**src/rtl/par_check_stream.sv**
```systemverilog
// rtl/par_check_stream.sv - streaming frame parity checker with one-deep verdict slot and saturating error counter
module par_check_stream #(
  parameter int DATA_W = 4,
  parameter int CNT_W  = 8
) (
  input  logic              clk,
  input  logic              rst_n,
  input  logic              in_valid,
  output logic              in_ready,
  input  logic [DATA_W-1:0] in_data,
  input  logic              in_last,
  input  logic              in_par,
  input  logic              mode_odd,
  output logic              out_valid,
  input  logic              out_ready,
  output logic              out_err,
  output logic              out_parity,
  output logic [CNT_W-1:0]  err_count,
  output logic              err_sat,
  input  logic              clear_cnt
);

  typedef enum logic {S_IDLE, S_ACC} state_t;

  state_t           r_state;
  logic             r_acc;
  logic             r_mode;
  logic             r_out_valid;
  logic             r_out_err;
  logic             r_out_parity;
  logic [CNT_W-1:0] r_err_count;

  logic w_accept;
  logic w_finish;
  logic w_beat_par;
  logic w_mode;
  logic w_acc_in;
  logic w_p;
  logic w_err;
  logic w_drain;
  logic w_cnt_max;

  // A finishing frame can refill the slot in the same cycle it is drained.
  assign in_ready   = ~r_out_valid | out_ready;
  assign w_accept   = in_valid & in_ready;
  assign w_finish   = w_accept & in_last;
  assign w_drain    = r_out_valid & out_ready;
  assign w_beat_par = ^in_data;
  assign w_mode     = (r_state == S_IDLE) ? mode_odd : r_mode;
  assign w_acc_in   = (r_state == S_IDLE) ? 1'b0 : r_acc;
  assign w_p        = w_acc_in ^ w_beat_par ^ w_mode;
  assign w_err      = w_p ^ in_par;
  assign w_cnt_max  = &r_err_count;

  always_ff @(posedge clk or negedge rst_n) begin
    if (!rst_n) begin
      r_state <= S_IDLE;
      r_acc   <= 1'b0;
      r_mode  <= 1'b0;
    end else if (w_accept) begin
      case (r_state)
        S_IDLE: begin
          if (!in_last) begin
            r_acc   <= w_beat_par;
            r_mode  <= mode_odd;
            r_state <= S_ACC;
          end
        end
        S_ACC: begin
          if (in_last) begin
            r_acc   <= 1'b0;
            r_state <= S_IDLE;
          end else begin
            r_acc <= r_acc ^ w_beat_par;
          end
        end
        default: r_state <= S_IDLE;
      endcase
    end
  end

  always_ff @(posedge clk or negedge rst_n) begin
    if (!rst_n) begin
      r_out_valid  <= 1'b0;
      r_out_err    <= 1'b0;
      r_out_parity <= 1'b0;
    end else if (w_finish) begin
      r_out_valid  <= 1'b1;
      r_out_err    <= w_err;
      r_out_parity <= w_p;
    end else if (w_drain) begin
      r_out_valid <= 1'b0;
    end
  end

  // Clear wins over a coincident errored verdict, which is then not counted.
  always_ff @(posedge clk or negedge rst_n) begin
    if (!rst_n) begin
      r_err_count <= '0;
    end else if (clear_cnt) begin
      r_err_count <= '0;
    end else if (w_finish && w_err && !w_cnt_max) begin
      r_err_count <= r_err_count + 1'b1;
    end
  end

  assign out_valid  = r_out_valid;
  assign out_err    = r_out_err;
  assign out_parity = r_out_parity;
  assign err_count  = r_err_count;
  assign err_sat    = w_cnt_max;

endmodule

```
**config.mk**
```make
export PLATFORM = ihp-sg13g2
export DESIGN_NAME = par_check_stream
export DESIGN_NICKNAME = d
export VERILOG_FILES = /design/src/rtl/par_check_stream.sv
export SDC_FILE = /design/constraint.sdc
export NUM_CORES = 1
export LEC_CHECK = 0
export BUFFER_PORTS_ARGS = -buffer_cell sg13g2_buf_2
export CAP_MARGIN = 20
export CORE_AREA = 20 20 83 86
export CTS_CLUSTER_DIAMETER = 30
export DETAILED_ROUTE_END_ITERATION = 12
export DIE_AREA = 0 0 103 106
export GPL_ROUTABILITY_DRIVEN = 0
export HOLD_SLACK_MARGIN = 0.15
export MAX_ROUTING_LAYER = Metal4
export SETUP_SLACK_MARGIN = 0.02
export SYNTH_ARGS = -nofsm -noshare
export SYNTH_HDL_FRONTEND = slang
export SYNTH_SLANG_ARGS = --single-unit
```
**constraint.sdc**
```tcl
create_clock -name clk -period 1.9 [get_ports clk]
set_input_delay 0.19 -clock clk [delete_from_list [all_inputs] [get_ports clk]]
set_output_delay 0.19 -clock clk [all_outputs]
set_load 0.005 [all_outputs]
```
### Word-level counts from Yosys, hierarchy flattened

Index checks and enable logic that the tools add are counted.

* eq/ne operators: 1
* mux-type cells: 10
* reductions and logical operators: 9
* add/subtract/negate cells: 1
* bitwise gates (word level): 11

Operators by type and width (number)
* $mux W8: 2
* $add A8 B1 Y8 const B: 1
* $reduce_and A8 Y1: 1
* $mux W1: 7
* $reduce_bool A2 Y1: 2
* $reduce_xor A4 Y1: 1
* $xor A1 B1 Y1: 4
* $and A1 B1 Y1: 3
* $not A1 Y1: 3
* $reduce_and A3 Y1: 1
* $logic_and A1 B1 Y1: 2
* $ne A2 B2 Y1 const B: 1
* $pmux W1 S2: 1
* $reduce_and A2 Y1: 1
* $logic_not A1 Y1: 1
* $or A1 B1 Y1: 1

* output and inout port bits: 13
* input port bits: 12
* flip-flop bits (word level): 14

### Longest topological paths before layout

Gate-level depths: netlist of run 1.

* depth after elaboration: 8
* depth in mapped cells: 6
* mapped depth without buffers: 6

### Worst setup path after synthesis of run 1

No wires, ideal clock.

* path kind: input to register
* start point: in in_data[3]
* end point: reg r_err_count[4] (netlist: err_count[4])
* arrival: 1.120 ns
* stages on the path: 6
* required time: 1.778 ns
* path slack: 0.658 ns
* library setup time: 0.122 ns
* buffers on the path: 0
* cell sequence: xnor2_1 xnor2_1 xnor2_1 xor2_1 nor4_1 mux2_1

* longest elaborated chain between the ends: 7

Ends and longest elaborated chain
* start: declaration: RTL line 10 `input logic [DATA_W-1:0] in_data,`
* $reduce_xor A4 Y1: RTL line 48 `assign w_beat_par = ^in_data;`
* $xor A1 B1 Y1 (2 in a row): RTL line 51 `assign w_p = w_acc_in ^ w_beat_par ^ w_mode;`
* $xor A1 B1 Y1: RTL line 52 `assign w_err = w_p ^ in_par;`
* $logic_and A1 B1 Y1 (2 in a row): RTL line 102 `end else if (w_finish && w_err && !w_cnt_max) begin`
* $reduce_bool A2 Y1 (no line)
* end signal: assignment: RTL line 103 `r_err_count <= r_err_count + 1'b1;`
* end: declaration: RTL line 31 `logic [CNT_W-1:0] r_err_count;`

No other way between the ends.
A chain may end at the register's enable or synchronous reset.

### Final worst setup path of run 1

* start point: reg r_state
* end point: reg r_err_count[4] (netlist: err_count[4])

* longest elaborated chain between the ends: 7
* elaborated cells between the ends (all ways): 8
* classes of those cells: 2 x mux; 3 x bitwise; 3 x reduce/logical

Ends and longest elaborated chain
* start: declaration: RTL line 25 `state_t r_state;`
* start signal: assignment: RTL line 57 `r_state <= S_IDLE;`
* start signal: assignment: RTL line 66 `r_state <= S_ACC;`
* start signal: assignment: RTL line 72 `r_state <= S_IDLE;`
* $mux W1: RTL line 50 `assign w_acc_in = (r_state == S_IDLE) ? 1'b0 : r_acc;`
* $xor A1 B1 Y1: RTL line 51
* $xor A1 B1 Y1 (*): RTL line 51
* $xor A1 B1 Y1 (*): RTL line 52
* $logic_and A1 B1 Y1 (*) (2 in a row): RTL line 102
* $reduce_bool A2 Y1 (no line) (*)

Mark *: on every way between the ends. The rest lies on a longest branch, timed or not.

==> results_dict.tcl, run 1 <==
set metrics [dict create \
    worstSetupPathType "reg2reg" \
    r2r-end "err_count[4]$_DFFE_PN0P_" \
    finalMaxSlewViolations 0 \
    grtUsageTotal 0.0482 \
    synth_nets 96 \
    nets 126 \
    status "finished clean" \
    endpoint "err_count[4]$_DFFE_PN0P_" \
    synth_largest_area_cell "dfrbpq_1" \
    synth_comb_area_leader "simple AND/OR/NAND/NOR gates" \
    synth_xor_area_frac 0.0824 \
    finish.utilization 0.440 \
    synthSimpleGateAreaFrac 0.255 \
    clk_pin_slew_worst_paths_ps 80 \
    synth.top_cell.area_share 0.486 \
    path_max_fanout 5 \
    post-cts-setup-buffers 0 \
    clock_latency_ps 180 \
    syn2layout_area_growth_pct 17.9 \
    grt_start_max_net_pins 9 \
    cp-start-kind "register" \
    cts.sinks 14 \
    vdd_ir_drop_max_mv 1.65 \
    setup_viol 0 \
    antenna_cells 0 \
    drt_iter0_markers 39 \
    final_common_cell "buf_2" \
    drt_wl_total_um 2540 \
    route.vias.total 642 \
    postSynthCellCount 84 \
    max_stage_delay_ps 250 \
    crit_chain "nand2_1 > xnor2_1 > xnor2_1 > xor2_1 > nor4_1 > mux2_1" \
    critPathCaptureType "register" \
    worst_ep_required_time_ps 1970 \
    drive_gt1_frac 0.241 \
    start_util 0.374 \
    cp-startpoint "r_state$_DFFE_PN0P_" \
    cpMaxStageDelayCell "dfrbpq_1" \
    slew_headroom 0.909 \
    final_cell_mix "buf_2 (27), dfrbpq_1 (14), nor2_1 (11)" \
    worst_pin_slew_ps 228 \
    drc 0 \
    synthMuxAreaShare 0.0772 \
    grt.overflow.total 0 \
    period_share 0.738 \
    ys_seq_area_frac 0.486 \
    synthTopCellsByArea "dfrbpq_1 (49%), mux2_1 (7.7%), nor2_1 (5.7%), xnor2_1 (5.1%), nand2_1 (4.1%)" \
    die_w_um 103 \
    die_h_um 106 \
    grt_pass1_wl_um 4030 \
    cp.depth 6 \
    finalHoldViolCount 0 \
    dr.pass1.iters 4 \
    vias_per_cell 5.73 \
    r2r-start "r_state$_DFFE_PN0P_" \
    drv_cap 0 \
    avgRoutedWirePerCell_um 22.7 \
    ios 25 \
    fin_setup_tns_ps 0 \
    io_buffers 24 \
    holdBufCountCts 0 \
    p_leak_nw 140 \
    tapCellCount 0 \
    synth_area_um2 1410 \
    critPathBufInv 0 \
    fill_cells 233 \
    antenna_found_initial 0 \
    cts_repair_resize_count 0 \
    ant_nets 0 \
    avgSynthCellArea_um2 16.8 \
    cts_root_buffer "buf_2" \
    cpMostUsedCell "xnor2_1" \
    ys_ff_latch 14 \
    clockBufferDepth 2 \
    cts_max_level 1 \
    core_um2 3770 \
    period_minus_slack_ps 1400 \
    dp_hpwl_um 2090 \
    cts_inserted_buffers 3 \
    power_density_nw_per_um2 396 \
    worst-r2r-setup-slack_ps 500 \
    cts_tree "built" \
    yosysWarningCount 1 \
    rsz0062_at_grt "false" \
    first_global_vias 680 \
    num_rows 16 \
    fin_worst_skew_ps 1.87 \
    min_path_type "in2reg" \
    arrival_ps 1480 \
    path_delay_family "XOR/XNOR gates" \
    yosys.cell_types.count 25 \
    synth-compound-area-share 0.0734 \
    reg2reg_depth 6 \
    drv_fanout 0 \
    fmaxAchievable_ghz 0.713 \
    die_area_um2 10900 \
]
==> worst min path at each step <==
stage | start | end | slack (ps) | cells past startpoint
finish | clear_cnt | err_count[0]$_DFFE_PN0P_ | 170 | 2
global route | clear_cnt | err_count[0]$_DFFE_PN0P_ | 160 | 2
CTS | clear_cnt | err_count[0]$_DFFE_PN0P_ | 170 | 2
detailed placement | out_parity$_DFFE_PN0P_ | out_parity$_DFFE_PN0P_ | 280 | 2
global placement | out_parity$_DFFE_PN0P_ | out_parity$_DFFE_PN0P_ | 280 | 2
floorplan | r_acc$_DFFE_PN0P_ | r_acc$_DFFE_PN0P_ | 270 | 2
==> synthesized netlist by cell type <==
master,instances
nand4_1,1
xor2_1,3
dfrbpq_1,14
or2_1,1
nor4_1,1
and3_1,1
a221oi_1,1
nand3_1,1
inv_1,4
or4_1,1
nand2_1,8
o21ai_1,5
or3_1,1
and4_1,2
nor2b_1,4
nor2_1,11
a21o_1,2
nand2b_1,2
and2_1,2
buf_1,2
nand3b_1,1
xnor2_1,5
nor3_1,3
mux2_1,6
a21oi_1,2
==> metal layers <==
| layer | routed length (um) | track usage | vias to the layer above |
|---|---|---|---|
| Metal1 | - | - | 357 |
| Metal2 | 1260 | 0.0832 | 271 |
| Metal3 | 1210 | 0.0576 | 14 |
| Metal4 | 74 | 0 | 0 |
| Metal5 | 0 | - | - |
==> through the flow <==
step | instances | power (W) | hold WS (ps) | instance area [um^2] | setup WS, ps
final | 112 | 0.000659 | 169 | 1660 | 497
after global routing | 112 | 0.000688 | 164 | 1660 | 384
after CTS | 112 | 0.000665 | 167 | 1660 | 487
after detailed placement | 109 | 0.000581 | 283 | 1630 | 477
after global placement | 109 | 0.000578 | 280 | 1630 | 495
after floorplan | 84 | 0.000533 | 270 | 1410 | 658
==> final cells by class <==
cell class              count  area, um^2  area share
multi-input cells          64         688       0.414
flip-flops and latches     14         686       0.413
repair buffers             27         240       0.144
clock buffers               3        27.2      0.0164
inverters                   4        21.8      0.0131
==> power by group <==
group	internal, W	switching (W)
combinational	0.0000547	0.0000588
clock	0.0000319	0.0000590
sequential	0.000441	0.0000130
==> sequential cells by signal, indices dropped and copies added, names as in the netlist <==
register and count:
err_count 8, r_mode 1, r_acc 1, out_parity 1
out_valid 1, out_err 1, r_state 1
==> kinds of logic (layout without fill, tap and decap cells) <==
group / after synthesis / count (layout)
and+or+nand+nor: 40 / 40
DFF: 14 / 14
AOI/OAI and AO/OA: 10 / 10
xor gates and xnor gates: 8 / 8
muxes: 6 / 6
buffers and inverters: 6 / 34
Note: power is estimated with default switching activity, not from simulation.
==> inputs of run 2 (changes only) <==
--- a/config.mk
+++ b/config.mk
@@ -5,6 +5,7 @@
 export SDC_FILE = /design/constraint.sdc
 export NUM_CORES = 1
 export LEC_CHECK = 0
+export ABC_AREA = 1
 export BUFFER_PORTS_ARGS = -buffer_cell sg13g2_buf_2
 export CAP_MARGIN = 20
 export CORE_AREA = 20 20 83 86
==> constraint.sdc (replaced) <==
create_clock -name clk -period 1.4 [get_ports clk]
set_input_delay 0.14 -clock clk [delete_from_list [all_inputs] [get_ports clk]]
set_output_delay 0.14 -clock clk [all_outputs]
set_load 0.005 [all_outputs]
==> run 2 against run 1 <==
Power grew 36%. First-iteration DRC count shrank 10%. Clock skew grew 1.2 ps. Non-clock buffer count grew 7. Combinational power grew 40%. Sequential power grew 35%. Worst hold slack lost 12 ps. Critical path depth grew 7. Largest power group unchanged. Highest routed layer unchanged.
==> results_dict.tcl, run 2 <==
set metrics [dict create \
    multi_input_area_um2 748 \
    avgSynthCellArea_um2 13.4 \
    area.sequential_um2 688 \
    route.metal4.wl_um 14 \
    r2r-end "err_count[2]$_DFFE_PN0P_" \
    drc 0 \
    synth_area_um2 1560 \
    ys.flop_type "dfrbpq_1" \
    grt_start_max_net_pins 9 \
    drive_gt1_frac 0.270 \
    crit_chain "nand2_1 > inv_2 > nand2_2 > nor2b_2 > nand2_2 > nor2b_2 > nand2_2 > nor2b_2 > nor2_1 > nand3_1 > buf_4 > nand3_1 > nand2_1" \
    arrival_ps 1300 \
    period_share 0.883 \
    p_sw_w 0.000182 \
    clk_pin_slew_worst_paths_ps 80 \
    final_cells 152 \
    dr.pass1.iters 4 \
    reg2reg_depth 13 \
    ant_nets 0 \
    grt.overflow.total 0 \
    first_global_vias 844 \
    core_um2 3770 \
    dp.cells 145 \
    synth.top_cell.area_share 0.439 \
    fmaxAchievable_ghz 0.809 \
    die_area_um2 10900 \
    r2r-start "err_count[0]$_DFFE_PN0P_" \
    largest_reg_flops 8 \
    fill_cells 230 \
    syn2layout_area_growth_pct 18.3 \
    synth_largest_area_cell "dfrbpq_1" \
    final_cell_mix "nand2_1 (29), buf_2 (27), nand3_1 (17)" \
    drt_iter0_markers 35 \
    ios 25 \
    worst_pin_slew_ps 200 \
    synthTopCellsByArea "dfrbpq_1 (44%), nand2_1 (14%), nand3_1 (9.9%), nor2_1 (5.1%), inv_1 (4.9%)" \
    hold_path_end "r_mode$_DFFE_PN0P_" \
    critPathCaptureType "register" \
    die_w_um 103 \
    p_leak_nw 128 \
    antenna_found_initial 0 \
    path_max_fanout 8 \
    cp-start-kind "register" \
    drv_cap 0 \
    ys_seq_area_frac 0.439 \
    synth_nets 129 \
    seqPwrFrac 0.684 \
    drt_wl_total_um 2880 \
    wl_metal2_um 1620 \
    fin_worst_skew_ps 3.08 \
    ys_ff_latch 14 \
    holdPathStages 2 \
    vdd_ir_drop_max_mv 3.62 \
    cts_root_buffer "buf_2" \
    p_comb_frac 0.177 \
    cts.sinks 14 \
    route.metal3.wl_um 1250 \
    yosys.cell_types.count 17 \
    grt_pass1_wl_um 4670 \
    cts_inserted_buffers 3 \
    grtUsageTotal 0.0543 \
    finalMaxSlewViolations 0 \
    min_from "mode_odd" \
    holdWs_ps 158 \
    die_h_um 106 \
    rsz0062_at_grt "false" \
    pwr-share-clk 0.138 \
    postSynthCellCount 117 \
    fin_setup_tns_ps 0 \
    io_buffers 24 \
    vias_per_cell 5.26 \
    worst_ep_required_time_ps 1460 \
    tapCellCount 0 \
    cts_tree "built" \
    synth_common_cells "nand2_1 (31), nand3_1 (17), dfrbpq_1 (14), inv_1 (14), nor2_1 (11)" \
    cpMaxStageDelayCell "dfrbpq_1" \
    clockBufferDepth 2 \
    finalHoldViolCount 0 \
    nets 166 \
    dp_hpwl_um 2290 \
    min_path_type "in2reg" \
    final_common_cell "nand2_1" \
    num_rows 16 \
    max_stage_delay_ps 200 \
    clock_latency_ps 180 \
    total_power_w 0.000893 \
    period_minus_slack_ps 1240 \
    worst-r2r-setup-slack_ps 160 \
    antenna_cells 0 \
    yosysWarningCount 1 \
    slew_headroom 0.920 \
    cts_max_level 1 \
    drv_fanout 0 \
    worstSetupPathType "reg2reg" \
    status "finished clean" \
    route.vias.total 800 \
    sw_frac_of_total 0.204 \
    post-synth-top-count-cell "nand2_1" \
    setup_viol 0 \
    intPower_w 0.000711 \
    avgRoutedWirePerCell_um 19.0 \
    power_density_nw_per_um2 482 \
    start_util 0.414 \
]
-- run 2: worst max-delay path: cells and delay by family, from the launching register on --
family	cells	cell delay (ps)
buffers and inverters	2	180
AND/OR/NAND/NOR	11	740
flip-flops	1	200
-- run 2: final cells by class --
| cell class | count | area share |
|---|---|---|
| timing repair buffer | 34 | 0.161 |
| inverter | 16 | 0.0490 |
| clock buffer | 3 | 0.0147 |
| multi-input combinational | 85 | 0.404 |
| sequential | 14 | 0.372 |
-- run 2: metrics by stage --
step / setup WS, ps / util / cell area, um^2
2_1_floorplan: 239 / - / 1560
3_3_place_gp: 148 / 0.471 / 1780
3_5_place_dp: 127 / 0.471 / 1780
4_1_cts: 94.5 / 0.478 / 1810
5_1_grt: 14.2 / 0.490 / 1850
6_report: 163 / 0.490 / 1850
-- run 2: cell families after synthesis --
logic type | synth area share
XOR/XNOR | 0.00928
flip-flops | 0.439
buffers and inverters | 0.0882
AO/OA/AOI/OAI | 0.0452
AND/OR/NAND/NOR | 0.407
multiplexers | 0.0116
-- run 2: worst max path at each step --
stage,slack [ps],endpoint,cells past startpoint,start
finish,160,err_count[2]$_DFFE_PN0P_,13,err_count[0]$_DFFE_PN0P_
floorplan,240,err_count[0]$_DFFE_PN0P_,14,err_count[0]$_DFFE_PN0P_
detailed placement,130,err_count[4]$_DFFE_PN0P_,13,err_count[0]$_DFFE_PN0P_
global placement,150,err_count[6]$_DFFE_PN0P_,13,in_data[1]
CTS,90,err_count[4]$_DFFE_PN0P_,13,err_count[0]$_DFFE_PN0P_
global route,10,err_count[7]$_DFFE_PN0P_,10,r_state$_DFFE_PN0P_
-- run 2: layer usage --
| layer | part of all wire | global-route usage |
|---|---|---|
| Metal2 | 0.56 | 0.0984 |
| Metal5 | 0 | - |
| Metal4 | 0.0049 | 0 |
| Metal3 | 0.43 | 0.0616 |
-- run 2: what timing repair did --
| item | 4_1_cts | 5_1_grt |
|---|---|---|
| setup endpoints to repair | 0 | 8 |
| hold buffers | 0 | 0 |
| resized for setup | 0 | 5 |
| setup buffers | 0 | 4 |
-- run 2: power groups by stage --
stage	Sequential, W	Combinational, W	Clock, W
after floorplan	0.000624	0.0000923	0
after global placement	0.000622	0.000152	0
after detailed placement	0.000622	0.000152	0
after CTS	0.000610	0.000154	0.000127
after global routing	0.000614	0.000182	0.000138
final	0.000611	0.000158	0.000124
==> inputs of run 3 (changes only) <==
==> constraint.sdc (replaced) <==
create_clock -name clk -period 1.15 [get_ports clk]
set_input_delay 0.115 -clock clk [delete_from_list [all_inputs] [get_ports clk]]
set_output_delay 0.115 -clock clk [all_outputs]
set_load 0.005 [all_outputs]
==> run 3 against run 2 <==
The flow now finishes with violations (setup timing). Critical path depth decreased by 2. Global-route usage increased by 0.73 points. Via count increased by 15%. Largest cell class unchanged. Largest power group unchanged.
==> results_dict.tcl, run 3 (same netlist as run 2, synthesis figures left out) <==
set metrics [dict create \
    status "finished with violations" \
    violations "setup timing" \
    grt_pass1_wl_um 5440 \
    drive_gt1_frac 0.352 \
    fin_worst_skew_ps 8.80 \
    die_w_um 103 \
    grtUsageTotal 0.0616 \
    nets 195 \
    drt_wl_total_um 3180 \
    grtUsagemetal3 0.0655 \
    first_global_vias 991 \
    drv_cap 0 \
    period_minus_slack_ps 1160 \
    path_max_fanout 8 \
    cts_max_level 1 \
    cp-start-kind "register" \
    finalMaxSlewViolations 0 \
    p_leak_nw 109 \
    largest_reg_flops 8 \
    r2r-start "r_acc$_DFFE_PN0P_" \
    antenna_cells 0 \
    cpMaxStageDelayCell "dfrbpq_2" \
    syn2layout_area_growth_pct 39.2 \
    holdPathStages 4 \
    setup_slack_ps -12.0 \
    r2r-end "err_count[3]$_DFFE_PN0P_" \
    dp_hpwl_um 2420 \
    cts.sinks 14 \
    ant_nets 0 \
    power_density_nw_per_um2 535 \
    multi_input_area_um2 806 \
    num_rows 16 \
    avgRoutedWirePerCell_um 17.5 \
    fin_area_um2 2180 \
    route.vias.total 923 \
    slew_headroom 0.904 \
    fmaxAchievable_ghz 0.861 \
    arrival_ps 1230 \
    min_path_type "in2reg" \
    drv_fanout 0 \
    cp-startpoint "r_acc$_DFFE_PN0P_" \
    fill_cells 227 \
    setup_viol 1 \
    dr.pass1.iters 4 \
    cts_inserted_buffers 3 \
    drc 0 \
    antenna_found_initial 0 \
    worst-r2r-setup-slack_ps -10 \
    max_stage_delay_ps 210 \
    rsz0062_at_grt "true" \
    critPathCaptureType "register" \
    clockBufferDepth 2 \
    metal2_usage 0.118 \
    vias_per_cell 5.07 \
    hold_path_end "err_count[5]$_DFFE_PN0P_" \
    crit_chain "nand2_2 > nand3_1 > nand3_1 > nand2_2 > nand2_2 > nand3b_1 > nand3_1 > nand2_2 > buf_8 > nand2_2 > nand2_2" \
    finalHoldViolCount 0 \
    cts_root_buffer "buf_2" \
    core_um2 3770 \
    clock_latency_ps 180 \
    tapCellCount 0 \
    area.sequential_um2 693 \
    die_h_um 106 \
    total_power_w 0.00116 \
    io_buffers 24 \
    final_common_cell "buf_1" \
    min_from "clear_cnt" \
    worst_pin_slew_ps 240 \
    vdd_ir_drop_max_mv 5.75 \
    grt_start_max_net_pins 9 \
    final_cell_mix "buf_1 (32), buf_2 (31), nand2_2 (20)" \
    worstSetupPathType "reg2reg" \
    start_util 0.414 \
    period_share 1.01 \
    grtUsagemetal4 0 \
    cpMostUsedCell "nand2_2" \
    reg2reg_depth 11 \
    drt_iter0_markers 48 \
    dpl-instance-area_um2 1900 \
    grt.overflow.total 0 \
    cts_tree "built" \
    ios 25 \
    worst_ep_required_time_ps 1210 \
    clk_pin_slew_worst_paths_ps 80 \
    die_area_um2 10900 \
    top_usage_layer "Metal2" \
]
[run 3: cell count changes in the layout (fill, tap and decap cells not counted), moves of 3 or more]
| cell | change |
|---|---|
| buf_1 | +23 |
| nand2_1 | -13 |
| nand2_2 | +13 |
| buf_2 | +4 |
| dfrbpq_1 | -3 |
| dfrbpq_2 | +3 |
| dlygate4sd3_1 | +3 |
[run 3: timing repair]
action                     in CTS  in global routing
setup buffers                  13                  8
gates cloned                    0                  0
pin swaps                       3                 11
resized for setup               8                 14
hold buffers                    2                  1
setup endpoints to repair       9                 10
hold endpoints to repair        2                  6
[run 3: layout make-up]
cell class / instances / share of cell area
Multi-Input combinational cell: 85 / 0.370
Sequential cell: 14 / 0.318
Timing Repair Buffer: 63 / 0.253
Inverter: 16 / 0.0425
Clock buffer: 4 / 0.0158
[run 3: worst max-delay path: cells and delay by family, from the launching register on]
family,cells,cell delay (ps)
DFF,1,210
buffers and inverters,1,90
and+or+nand+nor,10,750
[run 3: routing by layer]
metal,routed length [um],up-vias
Metal1,-,513
Metal2,1850,397
Metal3,1270,13
Metal4,54,0
Metal5,0,-
[run 3: where the power goes]
group	total, W	internal (W)	switching, W
combinational	0.000255	0.000127	0.000128
sequential	0.000748	0.000729	0.0000191
clock	0.000161	0.0000623	0.0000991
[run 3: worst max path at each step]
| stage | end | cells after the start |
|---|---|---|
| global route | err_count[3]$_DFFE_PN0P_ | 11 |
| CTS | err_count[6]$_DFFE_PN0P_ | 13 |
| detailed placement | err_count[3]$_DFFE_PN0P_ | 14 |
| floorplan | err_count[0]$_DFFE_PN0P_ | 14 |
| global placement | err_count[5]$_DFFE_PN0P_ | 14 |
| finish | err_count[3]$_DFFE_PN0P_ | 11 |
[run 3: per-stage QoR]
stage	TNS [ps]	setup slack (ps)	utilization	std cells	hold WS (ps)
6_report	-12.0	-12.0	0.577	182	163
5_1_grt	-1000	-133	0.577	182	163
4_1_cts	0	15.0	0.552	179	155
3_5_place_dp	-246	-35.0	0.502	160	290
3_3_place_gp	0	4.30	0.502	160	291
2_1_floorplan	0	21.4	-	117	212
